`config.mk`:
```
export PLATFORM = ihp-sg13g2
export DESIGN_NAME = pipe_hazard_ctrl_flat
export DESIGN_NICKNAME = d
export VERILOG_FILES = /design/src/rtl/pipe_pkg.sv /design/src/rtl/pipe_hazard_ctrl_if.sv /design/src/rtl/hz_compare.sv /design/src/rtl/pipe_hazard_ctrl.sv /design/src/flat_wrapper.sv
export SDC_FILE = /design/constraint.sdc
export NUM_CORES = 1
export LEC_CHECK = 0
export BUFFER_PORTS_ARGS = -buffer_cell sg13g2_buf_2
export CORE_MARGIN = 20
export CORE_UTILIZATION = 58
export DETAILED_ROUTE_END_ITERATION = 8
export PLACE_DENSITY = 0.88
export SETUP_SLACK_MARGIN = 0.05
export SLEW_MARGIN = 20
export SYNTH_ARGS = -nofsm -noshare
export SYNTH_HDL_FRONTEND = slang
export SYNTH_SLANG_ARGS = --single-unit
export TNS_END_PERCENT = 20
```
`constraint.sdc`:
```
create_clock -name clock -period 1.5 [get_ports clock]
set_input_delay 0.225 -clock clock [delete_from_list [all_inputs] [get_ports clock]]
set_output_delay 0.225 -clock clock [all_outputs]
set_load 0.05 [all_outputs]
```
`src/rtl/pipe_pkg.sv`:
```
// Shared types and helpers for the pipeline hazard controller.
// Entry select fields are sized for the largest supported register file.
package pipe_pkg;

   localparam int MIN_STAGES = 4;
   localparam int MAX_STAGES = 8;
   localparam int MAX_SEL_W  = 5;

   typedef logic [MAX_SEL_W-1:0] sel_t;

   typedef struct packed {
      logic valid;
      logic wr1_en;
      sel_t wr1_sel;
      logic wr2_en;
      sel_t wr2_sel;
   } hz_entry_t;

   function automatic logic sel_match(input logic en, input sel_t sel_a, input sel_t sel_b);
      return en & (sel_a == sel_b);
   endfunction

endpackage

```
`src/rtl/pipe_hazard_ctrl_if.sv`:
```
// Decode-side request and pipeline-control response bundle for pipe_hazard_ctrl.
// The master is the core pipeline; the slave is the hazard controller.
interface pipe_hazard_ctrl_if #(
   parameter int NUM_STAGES = 4,
   parameter int NUM_REGS   = 8,
   parameter int SEL_W      = $clog2(NUM_REGS),
   parameter int MC_W       = 4
);

   logic                  dec_valid;
   logic                  dec_rs1_en;
   logic                  dec_rs2_en;
   logic [SEL_W-1:0]      dec_rs1_sel;
   logic [SEL_W-1:0]      dec_rs2_sel;
   logic                  dec_wr1_en;
   logic                  dec_wr2_en;
   logic [SEL_W-1:0]      dec_wr1_sel;
   logic [SEL_W-1:0]      dec_wr2_sel;
   logic [MC_W-1:0]       dec_mc_cycles;
   logic                  branch_taken_E;
   logic                  halt_W;
   logic                  stall_FD;
   logic                  flush_D;
   logic                  bubble_E;
   logic                  hold_E;
   logic [NUM_STAGES-3:0] be_valid;
   logic                  halted;

   modport master (
      output dec_valid, dec_rs1_en, dec_rs2_en, dec_rs1_sel, dec_rs2_sel,
             dec_wr1_en, dec_wr2_en, dec_wr1_sel, dec_wr2_sel, dec_mc_cycles,
             branch_taken_E, halt_W,
      input  stall_FD, flush_D, bubble_E, hold_E, be_valid, halted
   );

   modport slave (
      input  dec_valid, dec_rs1_en, dec_rs2_en, dec_rs1_sel, dec_rs2_sel,
             dec_wr1_en, dec_wr2_en, dec_wr1_sel, dec_wr2_sel, dec_mc_cycles,
             branch_taken_E, halt_W,
      output stall_FD, flush_D, bubble_E, hold_E, be_valid, halted
   );

endinterface

```
`src/rtl/hz_compare.sv`:
```
// RAW hit detector: both decode sources against the destinations of one back-end entry.
module hz_compare
   import pipe_pkg::*;
(
   input  logic      rs1_en_i,
   input  sel_t      rs1_sel_i,
   input  logic      rs2_en_i,
   input  sel_t      rs2_sel_i,
   input  hz_entry_t entry_i,
   output logic      hit_o
);

   logic rs1_hit;
   logic rs2_hit;

   assign rs1_hit = sel_match(rs1_en_i & entry_i.wr1_en, rs1_sel_i, entry_i.wr1_sel) |
                    sel_match(rs1_en_i & entry_i.wr2_en, rs1_sel_i, entry_i.wr2_sel);
   assign rs2_hit = sel_match(rs2_en_i & entry_i.wr1_en, rs2_sel_i, entry_i.wr1_sel) |
                    sel_match(rs2_en_i & entry_i.wr2_en, rs2_sel_i, entry_i.wr2_sel);
   assign hit_o   = entry_i.valid & (rs1_hit | rs2_hit);

endmodule

```
`src/rtl/pipe_hazard_ctrl.sv`:
```
// Stall/flush/scoreboard controller for an in-order pipeline: F, D, then E..W.
// Optional macro PIPE_WB_BYPASS_EN: register file writes through, so W is not RAW-checked.
module pipe_hazard_ctrl
   import pipe_pkg::*;
#(
   parameter int NUM_STAGES = 4,
   parameter int NUM_REGS   = 8,
   parameter int SEL_W      = $clog2(NUM_REGS),
   parameter int MC_W       = 4
) (
   input logic               clock,
   input logic               reset,
   pipe_hazard_ctrl_if.slave bus
);

   localparam int BE   = NUM_STAGES - 2;
   localparam int LAST = BE - 1;
`ifdef PIPE_WB_BYPASS_EN
   localparam int CHK  = BE - 1;
`else
   localparam int CHK  = BE;
`endif

   hz_entry_t        ent_q [BE];
   hz_entry_t        ent_d [BE];
   hz_entry_t        dec_ent;
   logic [MC_W-1:0]  mc_q, mc_d;
   logic             halted_q, halted_d;
   logic [CHK-1:0]   hit;
   logic [BE-1:0]    be_valid_w;
   logic [SEL_W-1:0] rs1_sel, rs2_sel, wr1_sel, wr2_sel;
   logic             mc_busy, br_flush, hazard, issue;
   logic             stall_w, flush_w, bubble_w, hold_w;

   assign rs1_sel = bus.dec_rs1_sel;
   assign rs2_sel = bus.dec_rs2_sel;
   assign wr1_sel = bus.dec_wr1_sel;
   assign wr2_sel = bus.dec_wr2_sel;

   for (genvar g = 0; g < CHK; g++) begin : g_cmp
      hz_compare u_cmp (
         .rs1_en_i  (bus.dec_rs1_en),
         .rs1_sel_i (MAX_SEL_W'(rs1_sel)),
         .rs2_en_i  (bus.dec_rs2_en),
         .rs2_sel_i (MAX_SEL_W'(rs2_sel)),
         .entry_i   (ent_q[g]),
         .hit_o     (hit[g])
      );
   end

   // Control decisions, highest priority first
   always_comb begin
      mc_busy  = (mc_q != '0);
      br_flush = bus.branch_taken_E & ent_q[0].valid & ~mc_busy;
      hazard   = bus.dec_valid & (|hit);
      stall_w  = 1'b0;
      flush_w  = 1'b0;
      bubble_w = 1'b0;
      hold_w   = 1'b0;
      if (reset) begin
         flush_w  = 1'b1;
         bubble_w = 1'b1;
      end else if (halted_q) begin
         stall_w  = 1'b1;
         bubble_w = 1'b1;
      end else if (br_flush) begin
         flush_w  = 1'b1;
         bubble_w = 1'b1;
      end else if (mc_busy) begin
         hold_w   = 1'b1;
         stall_w  = 1'b1;
      end else if (hazard) begin
         stall_w  = 1'b1;
         bubble_w = 1'b1;
      end
      issue = bus.dec_valid & ~stall_w & ~flush_w & ~halted_q;
   end

   // Next state for the back-end shift chain, multi-cycle counter and halt flag
   always_comb begin
      dec_ent = '{valid:   1'b1,
                  wr1_en:  bus.dec_wr1_en,
                  wr1_sel: MAX_SEL_W'(wr1_sel),
                  wr2_en:  bus.dec_wr2_en,
                  wr2_sel: MAX_SEL_W'(wr2_sel)};
      ent_d[0] = hold_w ? ent_q[0] : (issue ? dec_ent : '0);
      ent_d[1] = hold_w ? '0 : ent_q[0];
      for (int i = 2; i < BE; i++) ent_d[i] = ent_q[i-1];
      mc_d = mc_q;
      if (issue)        mc_d = bus.dec_mc_cycles;
      else if (mc_busy) mc_d = mc_q - MC_W'(1);
      halted_d = halted_q | (bus.halt_W & ent_q[LAST].valid);
      for (int i = 0; i < BE; i++) be_valid_w[i] = ent_q[i].valid;
   end

   always_ff @(posedge clock) begin
      if (reset) begin
         for (int i = 0; i < BE; i++) ent_q[i] <= '0;
         mc_q     <= '0;
         halted_q <= 1'b0;
      end else begin
         ent_q    <= ent_d;
         mc_q     <= mc_d;
         halted_q <= halted_d;
      end
   end

   assign bus.stall_FD = stall_w;
   assign bus.flush_D  = flush_w;
   assign bus.bubble_E = bubble_w;
   assign bus.hold_E   = hold_w;
   assign bus.be_valid = be_valid_w;
   assign bus.halted   = halted_q;

endmodule

```
`src/flat_wrapper.sv`:
```
// flat-port wrapper written by rule: the top's interface ports become plain ports
module pipe_hazard_ctrl_flat import pipe_pkg::*;
#(
   parameter int NUM_STAGES = 4,
   parameter int NUM_REGS   = 8,
   parameter int SEL_W      = $clog2(NUM_REGS),
   parameter int MC_W       = 4
)
  (clock, reset, bus_dec_valid, bus_dec_rs1_en, bus_dec_rs2_en, bus_dec_rs1_sel, bus_dec_rs2_sel, bus_dec_wr1_en, bus_dec_wr2_en, bus_dec_wr1_sel, bus_dec_wr2_sel, bus_dec_mc_cycles, bus_branch_taken_E, bus_halt_W, bus_stall_FD, bus_flush_D, bus_bubble_E, bus_hold_E, bus_be_valid, bus_halted);
  pipe_hazard_ctrl_if #(.NUM_STAGES(NUM_STAGES), .NUM_REGS(NUM_REGS), .SEL_W(SEL_W), .MC_W(MC_W)) bus_i ();
  input logic clock;
  input logic reset;
  input wire logic [$bits(bus_i.dec_valid)-1:0] bus_dec_valid;
  input wire logic [$bits(bus_i.dec_rs1_en)-1:0] bus_dec_rs1_en;
  input wire logic [$bits(bus_i.dec_rs2_en)-1:0] bus_dec_rs2_en;
  input wire logic [$bits(bus_i.dec_rs1_sel)-1:0] bus_dec_rs1_sel;
  input wire logic [$bits(bus_i.dec_rs2_sel)-1:0] bus_dec_rs2_sel;
  input wire logic [$bits(bus_i.dec_wr1_en)-1:0] bus_dec_wr1_en;
  input wire logic [$bits(bus_i.dec_wr2_en)-1:0] bus_dec_wr2_en;
  input wire logic [$bits(bus_i.dec_wr1_sel)-1:0] bus_dec_wr1_sel;
  input wire logic [$bits(bus_i.dec_wr2_sel)-1:0] bus_dec_wr2_sel;
  input wire logic [$bits(bus_i.dec_mc_cycles)-1:0] bus_dec_mc_cycles;
  input wire logic [$bits(bus_i.branch_taken_E)-1:0] bus_branch_taken_E;
  input wire logic [$bits(bus_i.halt_W)-1:0] bus_halt_W;
  output wire logic [$bits(bus_i.stall_FD)-1:0] bus_stall_FD;
  output wire logic [$bits(bus_i.flush_D)-1:0] bus_flush_D;
  output wire logic [$bits(bus_i.bubble_E)-1:0] bus_bubble_E;
  output wire logic [$bits(bus_i.hold_E)-1:0] bus_hold_E;
  output wire logic [$bits(bus_i.be_valid)-1:0] bus_be_valid;
  output wire logic [$bits(bus_i.halted)-1:0] bus_halted;
  assign bus_i.dec_valid = bus_dec_valid;
  assign bus_i.dec_rs1_en = bus_dec_rs1_en;
  assign bus_i.dec_rs2_en = bus_dec_rs2_en;
  assign bus_i.dec_rs1_sel = bus_dec_rs1_sel;
  assign bus_i.dec_rs2_sel = bus_dec_rs2_sel;
  assign bus_i.dec_wr1_en = bus_dec_wr1_en;
  assign bus_i.dec_wr2_en = bus_dec_wr2_en;
  assign bus_i.dec_wr1_sel = bus_dec_wr1_sel;
  assign bus_i.dec_wr2_sel = bus_dec_wr2_sel;
  assign bus_i.dec_mc_cycles = bus_dec_mc_cycles;
  assign bus_i.branch_taken_E = bus_branch_taken_E;
  assign bus_i.halt_W = bus_halt_W;
  assign bus_stall_FD = bus_i.stall_FD;
  assign bus_flush_D = bus_i.flush_D;
  assign bus_bubble_E = bus_i.bubble_E;
  assign bus_hold_E = bus_i.hold_E;
  assign bus_be_valid = bus_i.be_valid;
  assign bus_halted = bus_i.halted;
  pipe_hazard_ctrl #(.NUM_STAGES(NUM_STAGES), .NUM_REGS(NUM_REGS), .SEL_W(SEL_W), .MC_W(MC_W)) u_core (.clock(clock), .reset(reset), .bus(bus_i));
endmodule
```
======== After elaboration in Yosys (flattened, before gate mapping) ========
Cells that the tools add are included.
Widths: inputs -> output; s select.
cells by class
  add/subtract/negate cells ............... 1
  equality and inequality tests ........... 8
  multiplexer cells ....................... 19
  bitwise operators ....................... 36
  reductions and logical operators ........ 4
operators with widths
  kind                 number
  $eq 3x5->1           8
  $and 1x1->1          25
  $mux 1               16
  $mux 13              1
  $mux 4               2
  $or 1x1->1           7
  $not 1->1            4
  $reduce_bool 4->1    1
  $reduce_or 2->1      2
  $sub 4x1->4 const B  1
  $reduce_bool 2->1    1
storage, ports and cells
  register bits ........................... 31
  bits of input ports ..................... 25
  output and inout port bits .............. 7
  word-level logic and storage cells ...... 80

======== Logic depth before layout (Yosys ltp) ========
Gate-level depths: netlist of run 1.
  depth after elaboration ................. 17
  mapped depth ............................ 7
  gate-level depth less buffers ........... 6

======== Hierarchy ========
From an unflattened synthesis of run 1, not the netlist that was laid out.
second synthesis, totals
  cells, all modules ...................... 163
  area total of the unflattened synthesis .. 2688.8 sq um
by module, submodules not included
  module            times used  cells each  area an instance (sq um)  seq. area each (sq um)
  pipe_hazard_ctrl  1           99          1781.7                    1126.7
  hz_compare        2           32          453.5                     0.0

======== Least setup slack after synthesis of run 1 ========
OpenSTA, ideal clock, no wires.
  path type ............................... reg-to-output
  start point ............................. register u_core.mc_q[0]
  end point ............................... output bus_bubble_E
  data arrival time ....................... 1.221 ns
  data required time ...................... 1.275 ns
  setup slack ............................. 0.054 ns
  cell stages (with the launch flop) ...... 6
  buffers on the path ..................... 1
  cells stage by stage .................... dfrbpq_1 nor3_2 nor2b_1 nor2_1 buf_1 a21oi_1
on the way
  word-level cells in the longest chain between the ends .. 6
  elaborated cells between the ends (all ways) .. 7
  classes of those cells .................. 4 x mux; 2 x bitwise; 1 x reduce/logical
ends and longest elaborated chain
  what                    RTL line                 source
  start, declared         pipe_hazard_ctrl.sv:27   logic [MC_W-1:0] mc_q, mc_d;
  start signal, assigned  pipe_hazard_ctrl.sv:103  mc_q <= mc_d;
  $reduce_bool 4->1 *     pipe_hazard_ctrl.sv:53   mc_busy = (mc_q != '0);
  $not 1->1               pipe_hazard_ctrl.sv:54   br_flush = bus.branch_taken_E & ent_q[0].valid & ~mc_busy;
  $and 1x1->1             pipe_hazard_ctrl.sv:54
  $mux 1 *                pipe_hazard_ctrl.sv:66   end else if (br_flush) begin
  $mux 1 *                pipe_hazard_ctrl.sv:63   end else if (halted_q) begin
  $mux 1 *                pipe_hazard_ctrl.sv:60   if (reset) begin
  end, declared           flat_wrapper.sv:27       output wire logic [$bits(bus_i.bubble_E)-1:0] bus_bubble_E;
Every way passes the cells marked *; elsewhere a longest branch is shown, timed or not.

======== Final worst setup path of run 1 ========
  start point ............................. register u_core.ent_q[2] (netlist name)
  end point ............................... output bus_stall_FD
on the way
  word-level cells in the longest chain between the ends .. 12
  elaborated cells between the ends (all ways) .. 15
  classes of those cells .................. 2 x eq/ne; 5 x mux; 7 x bitwise; 1 x reduce/logical
ends and longest elaborated chain
  what                                  RTL line                            source
  start, declared                       pipe_hazard_ctrl.sv:24              hz_entry_t ent_q [BE];
  start signal, assigned                pipe_hazard_ctrl.sv:102             ent_q <= ent_d;
  $eq 3x5->1                            pipe_pkg.sv:20                      return en & (sel_a == sel_b);
  $and 1x1->1                           pipe_pkg.sv:20
  $or 1x1->1, on equally long branches  hz_compare.sv:16, hz_compare.sv:18
  $or 1x1->1 *                          hz_compare.sv:20                    assign hit_o = entry_i.valid & (rs1_hit | rs2_hit);
  $and 1x1->1 *                         hz_compare.sv:20
  $reduce_or 2->1 *                     pipe_hazard_ctrl.sv:55              hazard = bus.dec_valid & (|hit);
  $and 1x1->1 *                         pipe_hazard_ctrl.sv:55
  $mux 1 *                              pipe_hazard_ctrl.sv:72              end else if (hazard) begin
  $mux 1 *                              pipe_hazard_ctrl.sv:69              end else if (mc_busy) begin
  $mux 1 *                              pipe_hazard_ctrl.sv:66
  $mux 1 *                              pipe_hazard_ctrl.sv:63
  $mux 1 *                              pipe_hazard_ctrl.sv:60
  end, declared                         flat_wrapper.sv:25                  output wire logic [$bits(bus_i.stall_FD)-1:0] bus_stall_FD;
Marks and branches as above.

==> summary.txt, run 1 <==
Initial DRC count - 109
Largest cells by area after synthesis - dfrbpq_1, xnor2_1, nand2_1
Internal - 1.31 mW
Slowest-stage cell, CP - dfrbpq_2
Cell mode on critical path - a21oi_2
DRC viols - 0
Seq cells post-synth - 23
Final Hold Violating Endpoints - 0
Setup TNS - 0 ps
Seq pwr share - 0.573
Top_reg_cell synth - dfrbpq_1
Synthesis-to-layout area growth - 25.9%
Drt first pass iters - 4
Combinational Power Share - 0.323
Multiplexer share of the synthesized area - 0
CP Buf/Inv Count - 1
Hold Slack - 189 ps
Largest family of logic cells by synthesized area - simple AND/OR/NAND/NOR gates
Tap Count - 0
Routed len/inst - 22.8 um
Clk root buf - buf_2
Cell taking the most area after synthesis - dfrbpq_1
Non-Filler Instances - 203
FMAX - 0.698 GHz
Cts bufs inserted - 5
Clock power frac - 0.104
Simple-gate portion of the synthesized area - 0.239
Clk_skew - 3.90 ps
Fin nets - 229
Mean post-synth cell area - 16.9 um^2
Post-Synthesis Cells - 137
WS Path Type - reg -> out
Number of global-route vias before repair - 1194
Delay-heaviest family, CP - simple AND/OR/NAND/NOR gates
Slew of the pin with the lowest slew margin - 241 ps
Maxcap violations - 0
Net Sw Power - 0.562 mW
Worst-case clock buffer depth - 2
Final non-filler cell area - 0.00291 mm^2
Placed instance area - 0.00275 mm^2
Register area share after synthesis - 0.487
Share of layout cells above drive strength 1 - 0.276
Total wire length - 4.63 mm
GRT Total Usage - 0.0624
Via count - 1114
Placer Congestion - 0.503
Critical path required time - 1270 ps
First-pass GRT wire length - 7.30 mm
Pins Over Slew Limit - 0
Status - finished, final reports clean
Power density over the cells - 642 mW/mm^2
Worst setup EP type - output pin
Hold Crit Class - in -> reg
Yosys top cell area share - 0.487
Metal3 routed WL - 1.88 mm
Wire length on Metal4 - 196 um
WL Metal2 - 2.52 mm
CP arrival - 1210 ps
H-tree depth - 2
Port Buf Inserts - 31
Synth unique cells - 23
# IOs - 32
Clock latency on the worst-skew pair - 200 ps
Post-DP HPWL - 3.70 mm
XOR/XNOR Fraction of Synth Area - 0.151
CTS tree - built
Placed insts - 190
Placeable Area - 0.00357 mm^2
Sink Count - 23
Peak supply drop - 9.73 mV
Routed Antenna Nets - 0
Die H - 103 um
Worst-path clk slew - 70 ps
Final min period - 1430 ps
# setup viols final - 0
Final period util - 0.955
Initial antenna violation count - 0
# diodes - 0
CP cell instances - xnor2_1 > nand4_1 > a21oi_2 > nor4_2 > nand2b_2 > a21oi_2 > buf_8
Grt total ovfl - 0
# rows - 15
Pins over their fanout limit - 0
Die width - 103 um
Delay of the slowest critical-path stage - 220 ps
Initial core utilization - 0.648
RSZ-0062 raised after global routing - true
Synthesized cell area - 0.00231 mm^2
Via density - 5.49
Maximum fanout along the worst path - 2
Lkg Pwr - 58.2 nW
Worst setup SP type - flip-flop
Slew headroom - 0.904
Largest net degree at the start of global routing - 9
Switch share - 0.301
DIE AREA - 0.0106 mm^2
Compound-gate portion of the synthesized area - 0.0981
Total Power - 1.87 mW
Yosys warning count - 1
synth_stat cells, drive strengths merged (2+ instances only):
cell,instances
and2,9
nand3,4
o21ai,11
nand2,23
or2,3
a21oi,10
xnor2,24
nand4,10
nor2b,2
nand2b,2
buf,5
dfrbpq,23
nor2,4
routing by layer:
layer,vias up,GRT usage,part of all wire
Metal1,591,-,-
Metal2,481,0.166,0.54
Metal3,37,0.0898,0.41
Metal4,5,0.00455,0.042
Metal5,-,0,0.0067
placed cells by master, fill, tap and decap left out, types with 2 or more instances in the layout:
| cell type | instances |
|---|---|
| buf_2 | 35 |
| xnor2_1 | 24 |
| nand2_1 | 23 |
| tiehi | 23 |
| dfrbpq_1 | 14 |
| o21ai_1 | 11 |
| buf_1 | 11 |
| nand4_1 | 10 |
| and2_1 | 9 |
| dfrbpq_2 | 9 |
| a21oi_2 | 6 |
| nand3_1 | 4 |
| a21oi_1 | 4 |
| or2_1 | 3 |
| nor2_1 | 3 |
| nor2b_1 | 2 |
| inv_1 | 2 |
| buf_8 | 2 |
state kept, by name (all words and copies together), names as in the netlist:
signal               flops
u_core.ent_q            16
u_core.bus.halted        1
u_core.bus.be_valid      2
u_core.mc_q              4
through the flow:
stage | util | worst slack, ps
CTS | 0.791 | 54.7
global placement | 0.770 | 140
finish | 0.816 | 67.5
global route | 0.816 | -12.7
detailed placement | 0.770 | 17.3
floorplan | - | 54.2
power by group through the flow:
stage / Combinational [mW] / Clock [mW] / Sequential (mW)
after floorplan: 0.392 / 0 / 1.06
after global routing: 0.656 / 0.216 / 1.08
after global placement: 0.517 / 0 / 1.07
after detailed placement: 0.536 / 0 / 1.08
after CTS: 0.551 / 0.195 / 1.07
final: 0.604 / 0.194 / 1.07
layout make-up:
class                      instances  area (um^2)
sequential                        23         1140
inverter                           1         5.44
multi-input combinational        107         1140
clock buffer                       5         45.4
tie                               23          167
timing repair buffer              43          399
fill                             142          655
clock inverter                     1         5.44
repair_timing:
item / 4_1_cts / 5_1_grt
hold buffers: 0 / 0
gates resized for setup: 5 / 11
pin swaps: 3 / 10
setup buffers: 1 / 6
endpoints found under the setup margin: 2 / 10
worst paths after layout:
path / from / to / slack, ps / cells after the start
worst max register to register: u_core.ent_q[14]$_SDFFE_PP0N_ / u_core.ent_q[24]$_SDFFE_PP0N_ / 180 / 8
worst min-delay path: bus_dec_wr1_sel[2] / u_core.ent_q[21]$_SDFFE_PP0N_ / 190 / 3
worst max-delay path: u_core.ent_q[2]$_SDFF_PP0_ / bus_stall_FD / 70 / 7
worst min register to register: u_core.ent_q[20]$_SDFFE_PP0N_ / u_core.ent_q[7]$_SDFF_PP0_ / 320 / 1
tightest hold or removal path, delay by kind of cell:
family,cells,cell delay (ps)
AND/OR/NAND/NOR,1,30
buffers and inverters,1,60
AO/OA/AOI/OAI,1,50
cells by family after synthesis:
kind of cell,Yosys count
AOI/OAI and AO/OA,22
xor gates and xnor gates,24
buffers and inverters,6
DFF,23
other,1
and+or+nand+nor,61
No activity file was read; power rests on OpenSTA's default activity.
==> run 2: changes to the inputs <==
- CORE_UTILIZATION: 58 -> 60
- CTS_BUF_LIST: not set -> sg13g2_buf_4
- CTS_CLUSTER_DIAMETER: not set -> 50
- PLACE_DENSITY: 0.88 -> 0.91
==> run 2 against run 1 <==
Against the previous run: count of clock-buffer cells in the layout unchanged; setup slack improved by 36 ps; total power increased by 3.2%; register-to-register slack got worse by 30 ps; sequential share of layout area about the same.
==> summary.txt, run 2 (synthesis results as in run 1) <==
Status - finished, final reports clean
Critical path required time - 1270 ps
Final worst slack - 103 ps
Net Sw Power - 0.567 mW
Tap Count - 0
Initial DRC count - 72
Total wire length - 4.54 mm
Hold Slack - 202 ps
Die H - 102 um
Power density over the cells - 666 mW/mm^2
Initial antenna violation count - 0
Post-DP HPWL - 3.60 mm
Via density - 5.71
Initial core utilization - 0.664
Pins Over Slew Limit - 0
Grt total ovfl - 0
Clock latency on the worst-skew pair - 190 ps
Clock power frac - 0.132
Share of layout cells above drive strength 1 - 0.279
Worst Hold Path Cells - 3
Pins over their fanout limit - 0
R2R cell count - 8
Fin nets - 223
# diodes - 0
Max reg flops - 16
Maxcap violations - 0
Clk root buf - buf_4
Drt first pass iters - 4
Synthesis-to-layout area growth - 25.3%
DRC viols - 0
Placer Congestion - 0.552
Worst-path clk slew - 40 ps
Combinational Power Share - 0.311
FMAX - 0.716 GHz
Final min period - 1400 ps
Internal - 1.36 mW
# hold bufs at CTS - 0
Port Buf Inserts - 31
Switch share - 0.294
Number of global-route vias before repair - 1068
Largest net degree at the start of global routing - 9
Total Power - 1.93 mW
Cts bufs inserted - 5
Via count - 1124
Worst slack, placed - 73.6 ps
CP arrival - 1170 ps
Final Hold Violating Endpoints - 0
Sink Count - 23
CTS tree - built
# setup viols final - 0
First-pass GRT wire length - 6.80 mm
RSZ-0062 raised after global routing - true
WS Path Type - reg -> out
Routed len/inst - 23.0 um
Maximum fanout along the worst path - 4
Die width - 102 um
Lkg Pwr - 54.7 nW
Hold Crit Class - in -> reg
Commonest non-fill, non-tap cells in the layout - buf_2, xnor2_1, nand2_1, tiehi, dfrbpq_1
Worst setup SP type - flip-flop
# rows - 15
GRT Total Usage - 0.0598
H-tree depth - 2
DIE AREA - 0.0104 mm^2
Worst-case clock buffer depth - 2
Clk_skew - 2.80 ps
Final period util - 0.931
Worst setup EP type - output pin
Slew of the pin with the lowest slew margin - 292 ps
Setup TNS - 0 ps
Slew headroom - 0.884
Routed Antenna Nets - 0
Seq pwr share - 0.558
# IOs - 32
Most common cell after layout, fill and taps aside - buf_2
Placeable Area - 0.00348 mm^2
Peak supply drop - 22.3 mV
Biggest register - u_core.ent_q
[run 2: cell count changes in the layout (fill, tap and decap cells not counted), moves of 3 or more]
| cell | delta |
|---|---|
| buf_4 | +5 |
| dfrbpq_2 | -3 |
| buf_2 | -5 |
| dfrbpq_1 | +3 |
| buf_1 | -6 |
[run 2: repair_timing]
action / in CTS / in global routing
setup buffers: 1 / 1
resized for setup: 3 / 12
pin swaps: 1 / 8
cloned: 0 / 0
endpoints found under the hold margin: 0 / 0
setup endpoints to repair: 2 / 10
[run 2: final timing paths]
check | startpoint | endpoint | slack (ps)
max | u_core.ent_q[13]$_SDFFE_PP0N_ | bus_stall_FD | 100
min | bus_dec_wr2_sel[1] | u_core.ent_q[14]$_SDFFE_PP0N_ | 200
max reg2reg | u_core.ent_q[19]$_SDFFE_PP0N_ | u_core.ent_q[19]$_SDFFE_PP0N_ | 150
min reg2reg | u_core.ent_q[13]$_SDFFE_PP0N_ | u_core.ent_q[0]$_SDFF_PP0_ | 310
[run 2: cell type report]
type / instances / area, um^2
multi-input cells: 107 / 1150
flip-flops and latches: 23 / 1140
fillers: 137 / 588
repair buffers: 37 / 356
tie cells: 23 / 167
clock buffers: 5 / 72.6
clock inverters: 1 / 5.44
inverters: 1 / 5.44
[run 2: metal layers]
layer   wire (um)  track usage  vias to the layer above
Metal2       2500        0.162                      493
Metal5          0            0                        -
Metal1          -            -                      581
Metal4        246      0.00185                        0
Metal3       1790       0.0854                       50
[run 2: critical path, cell delays in order (launching register included)]
cell	delay, ps
dfrbpq_2	220
xnor2_1	100
nand4_1	180
a21oi_2	110
nor4_2	50
nand2b_2	130
a21oi_2	100
buf_8	110
[run 2: through the flow]
stage,utilization,instances,instance area (um^2)
floorplan,-,159,2470
global placement,0.786,189,2740
detailed placement,0.786,189,2740
CTS,0.815,196,2840
global route,0.831,197,2900
finish,0.831,197,2900
[run 2: power by group through the flow]
stage	logic (mW)	clock network (mW)	registers, mW
5_1_grt	0.646	0.290	1.08
4_1_cts	0.549	0.257	1.07
2_1_floorplan	0.392	0	1.06
6_report	0.599	0.254	1.08
3_5_place_dp	0.527	0	1.08
3_3_place_gp	0.509	0	1.07
==> run 3: changes to the inputs <==
- ABC_AREA: not set -> 1
- PLACE_DENSITY: 0.91 -> 0.9
==> run 3 against run 2 <==
Against the previous run: non-clock buffer count increased by 5; global-route usage increased by 0.19 points; highest routed layer unchanged; combinational power decreased by 6.2%; synthesized cell count increased by 19%; clock power increased by 4%; final area increased by 5.4%; total power decreased by 1.8%; wire length increased by 2.1%.
==> summary.txt, run 3 <==
Worst setup SP type - flip-flop
Max reg flops - 16
H-tree depth - 2
Routed len/inst - 20.0 um
WL Metal2 - 2.73 mm
Power density over the cells - 620 mW/mm^2
Yosys top cell area share - 0.470
Pins over their fanout limit - 0
R2R cell count - 17
Placeable Area - 0.00380 mm^2
Biggest register - u_core.ent_q
Placed instance area - 0.00281 mm^2
Post-DP HPWL - 3.56 mm
CP cell instances - xor2_1 > nor2_2 > nand2_2 > nand2_1 > nand2_1 > nand2_2 > nand2_2 > nand2_2 > nand2_2 > buf_1 > a21oi_2 > buf_8
Seq pwr share - 0.564
DRC viols - 0
Final Hold Violating Endpoints - 0
Clk_skew - 4.20 ps
Initial DRC count - 96
Peak supply drop - 4.23 mV
Clock power frac - 0.139
RR Endpoint - u_core.mc_q[1]$_SDFFE_PP0P_
Total wire length - 4.63 mm
# IOs - 32
Die H - 103 um
Internal - 1.35 mW
Wire length on Metal4 - 151 um
GRT Total Usage - 0.0617
Clock latency on the worst-skew pair - 190 ps
FF/Latch Area - 0.00115 mm^2
Most common library cells after synthesis - nand2_1, nor2_1, xor2_1
Pins Over Slew Limit - 0
Grt total ovfl - 0
Metal3 routed WL - 1.75 mm
Sink Count - 23
Seq cells post-synth - 23
Yosys warning count - 1
Final non-filler cell area - 0.00305 mm^2
Synthesis-to-layout area growth - 27.4%
Net Sw Power - 0.544 mW
DIE AREA - 0.0106 mm^2
Status - finished, final reports clean
Largest net degree at the start of global routing - 9
Die width - 103 um
Hold Crit Start - reset
Cell mode on critical path - nand2_2
# diodes - 0
Final worst slack - 14.9 ps
WS Path Type - reg -> out
FMAX - 0.673 GHz
Synth unique cells - 18
Tap Count - 0
CTS tree - built
Most common cell after layout, fill and taps aside - buf_2
Via count - 1188
Maximum fanout along the worst path - 4
Footprint of the multi-input gates - 0.00116 mm^2
Maxcap violations - 0
CP Buf/Inv Count - 2
Combinational Power Share - 0.297
Port Buf Inserts - 31
Worst setup EP type - output pin
Synthesized cell area - 0.00240 mm^2
Switch share - 0.287
Cts bufs inserted - 5
Fillers - 154
Critical path required time - 1270 ps
Worst Hold Path Cells - 2
# setup viols final - 0
Final min period - 1490 ps
Hold Crit Class - in -> reg
Mean post-synth cell area - 14.7 um^2
RSZ-0062 raised after global routing - true
Top_reg_cell synth - dfrbpq_1
Drt first pass iters - 4
Initial antenna violation count - 0
Most common cell in the netlist - nand2_1
Share of layout cells above drive strength 1 - 0.290
Slew headroom - 0.914
Number of global-route vias before repair - 1177
First-pass GRT wire length - 7.14 mm
Fin nets - 255
Routed Antenna Nets - 0
Initial core utilization - 0.630
Clk root buf - buf_4
Register area share after synthesis - 0.470
Hold path endpoint - u_core.bus.halted$_SDFF_PP0_
Total Power - 1.89 mW
Largest cells by area after synthesis - dfrbpq_1, xor2_1, nand2_1
Commonest non-fill, non-tap cells in the layout - buf_2, nor2_1, nand2_1
CP arrival - 1260 ps
Placer Congestion - 0.499
Cell taking the most area after synthesis - dfrbpq_1
Delay-heaviest family, CP - simple AND/OR/NAND/NOR gates
Post-Synthesis Cells - 163
FF-to-FF setup slack - 80 ps
Worst slack, placed - -45.4 ps
Launch point of the worst path - u_core.ent_q[0]$_SDFF_PP0_
R2R Path Start - u_core.ent_q[0]$_SDFF_PP0_
Worst-path clk slew - 50 ps
Delay of the slowest critical-path stage - 190 ps
Via density - 5.14
Slowest-stage cell, CP - dfrbpq_2
Final period util - 0.990
Slew of the pin with the lowest slew margin - 214 ps
Lkg Pwr - 67.1 nW
Worst-case clock buffer depth - 2
# rows - 16
run 3: area by class of cell:
cell class              count  area share
clock buffers               5      0.0238
clock inverters             3     0.00535
inverters                  17      0.0321
multi-input cells         118       0.380
flip-flops and latches     23       0.377
tie cells                  23      0.0547
repair buffers             42       0.127
run 3: per-stage QoR:
| step | util | TNS [ps] | instances | hold WS [ps] |
|---|---|---|---|---|
| 2_1_floorplan | - | -22.7 | 185 | 281 |
| 3_3_place_gp | 0.740 | 0 | 214 | 316 |
| 3_5_place_dp | 0.740 | -243 | 214 | 319 |
| 4_1_cts | 0.786 | 0 | 229 | 158 |
| 5_1_grt | 0.802 | -195 | 231 | 164 |
| 6_report | 0.802 | 0 | 231 | 177 |
run 3: logic make-up after synthesis:
| family | share of synthesized area |
|---|---|
| and+or+nand+nor | 0.242 |
| xor gates and xnor gates | 0.164 |
| DFF | 0.470 |
| buffers and inverters | 0.0598 |
| AOI/OAI and AO/OA | 0.0606 |
| other | 0.00303 |
run 3: how the worst max path moves through the flow:
stage                                   to  cells after the start  slack [ps]
4_1_cts                       bus_bubble_E                     11          30
5_1_grt                       bus_stall_FD                     12         -90
3_5_place_dp   u_core.mc_q[2]$_SDFFE_PP0P_                     13         -50
3_3_place_gp   u_core.mc_q[2]$_SDFFE_PP0P_                     14          40
6_report                      bus_stall_FD                     12          10
2_1_floorplan  u_core.mc_q[0]$_SDFFE_PP0P_                     11          -6
run 3: per-layer routing:
metal,up-vias,track usage,part of all wire
Metal1,624,-,-
Metal2,524,0.173,0.59
Metal3,40,0.0845,0.38
Metal4,0,0.00184,0.033
Metal5,-,0,0
run 3: power by group through the flow:
stage	Sequential (mW)	Clock [mW]	Combinational, mW
2_1_floorplan	1.05	0	0.393
3_3_place_gp	1.06	0	0.487
3_5_place_dp	1.07	0	0.514
4_1_cts	1.06	0.272	0.522
5_1_grt	1.08	0.297	0.612
6_report	1.07	0.264	0.562
run 3: what timing repair did:
item | 4_1_cts | 5_1_grt
pin swaps | 10 | 6
hold buffers | 0 | 0
resized for setup | 14 | 11
endpoints found under the setup margin | 10 | 16
setup buffers | 7 | 3
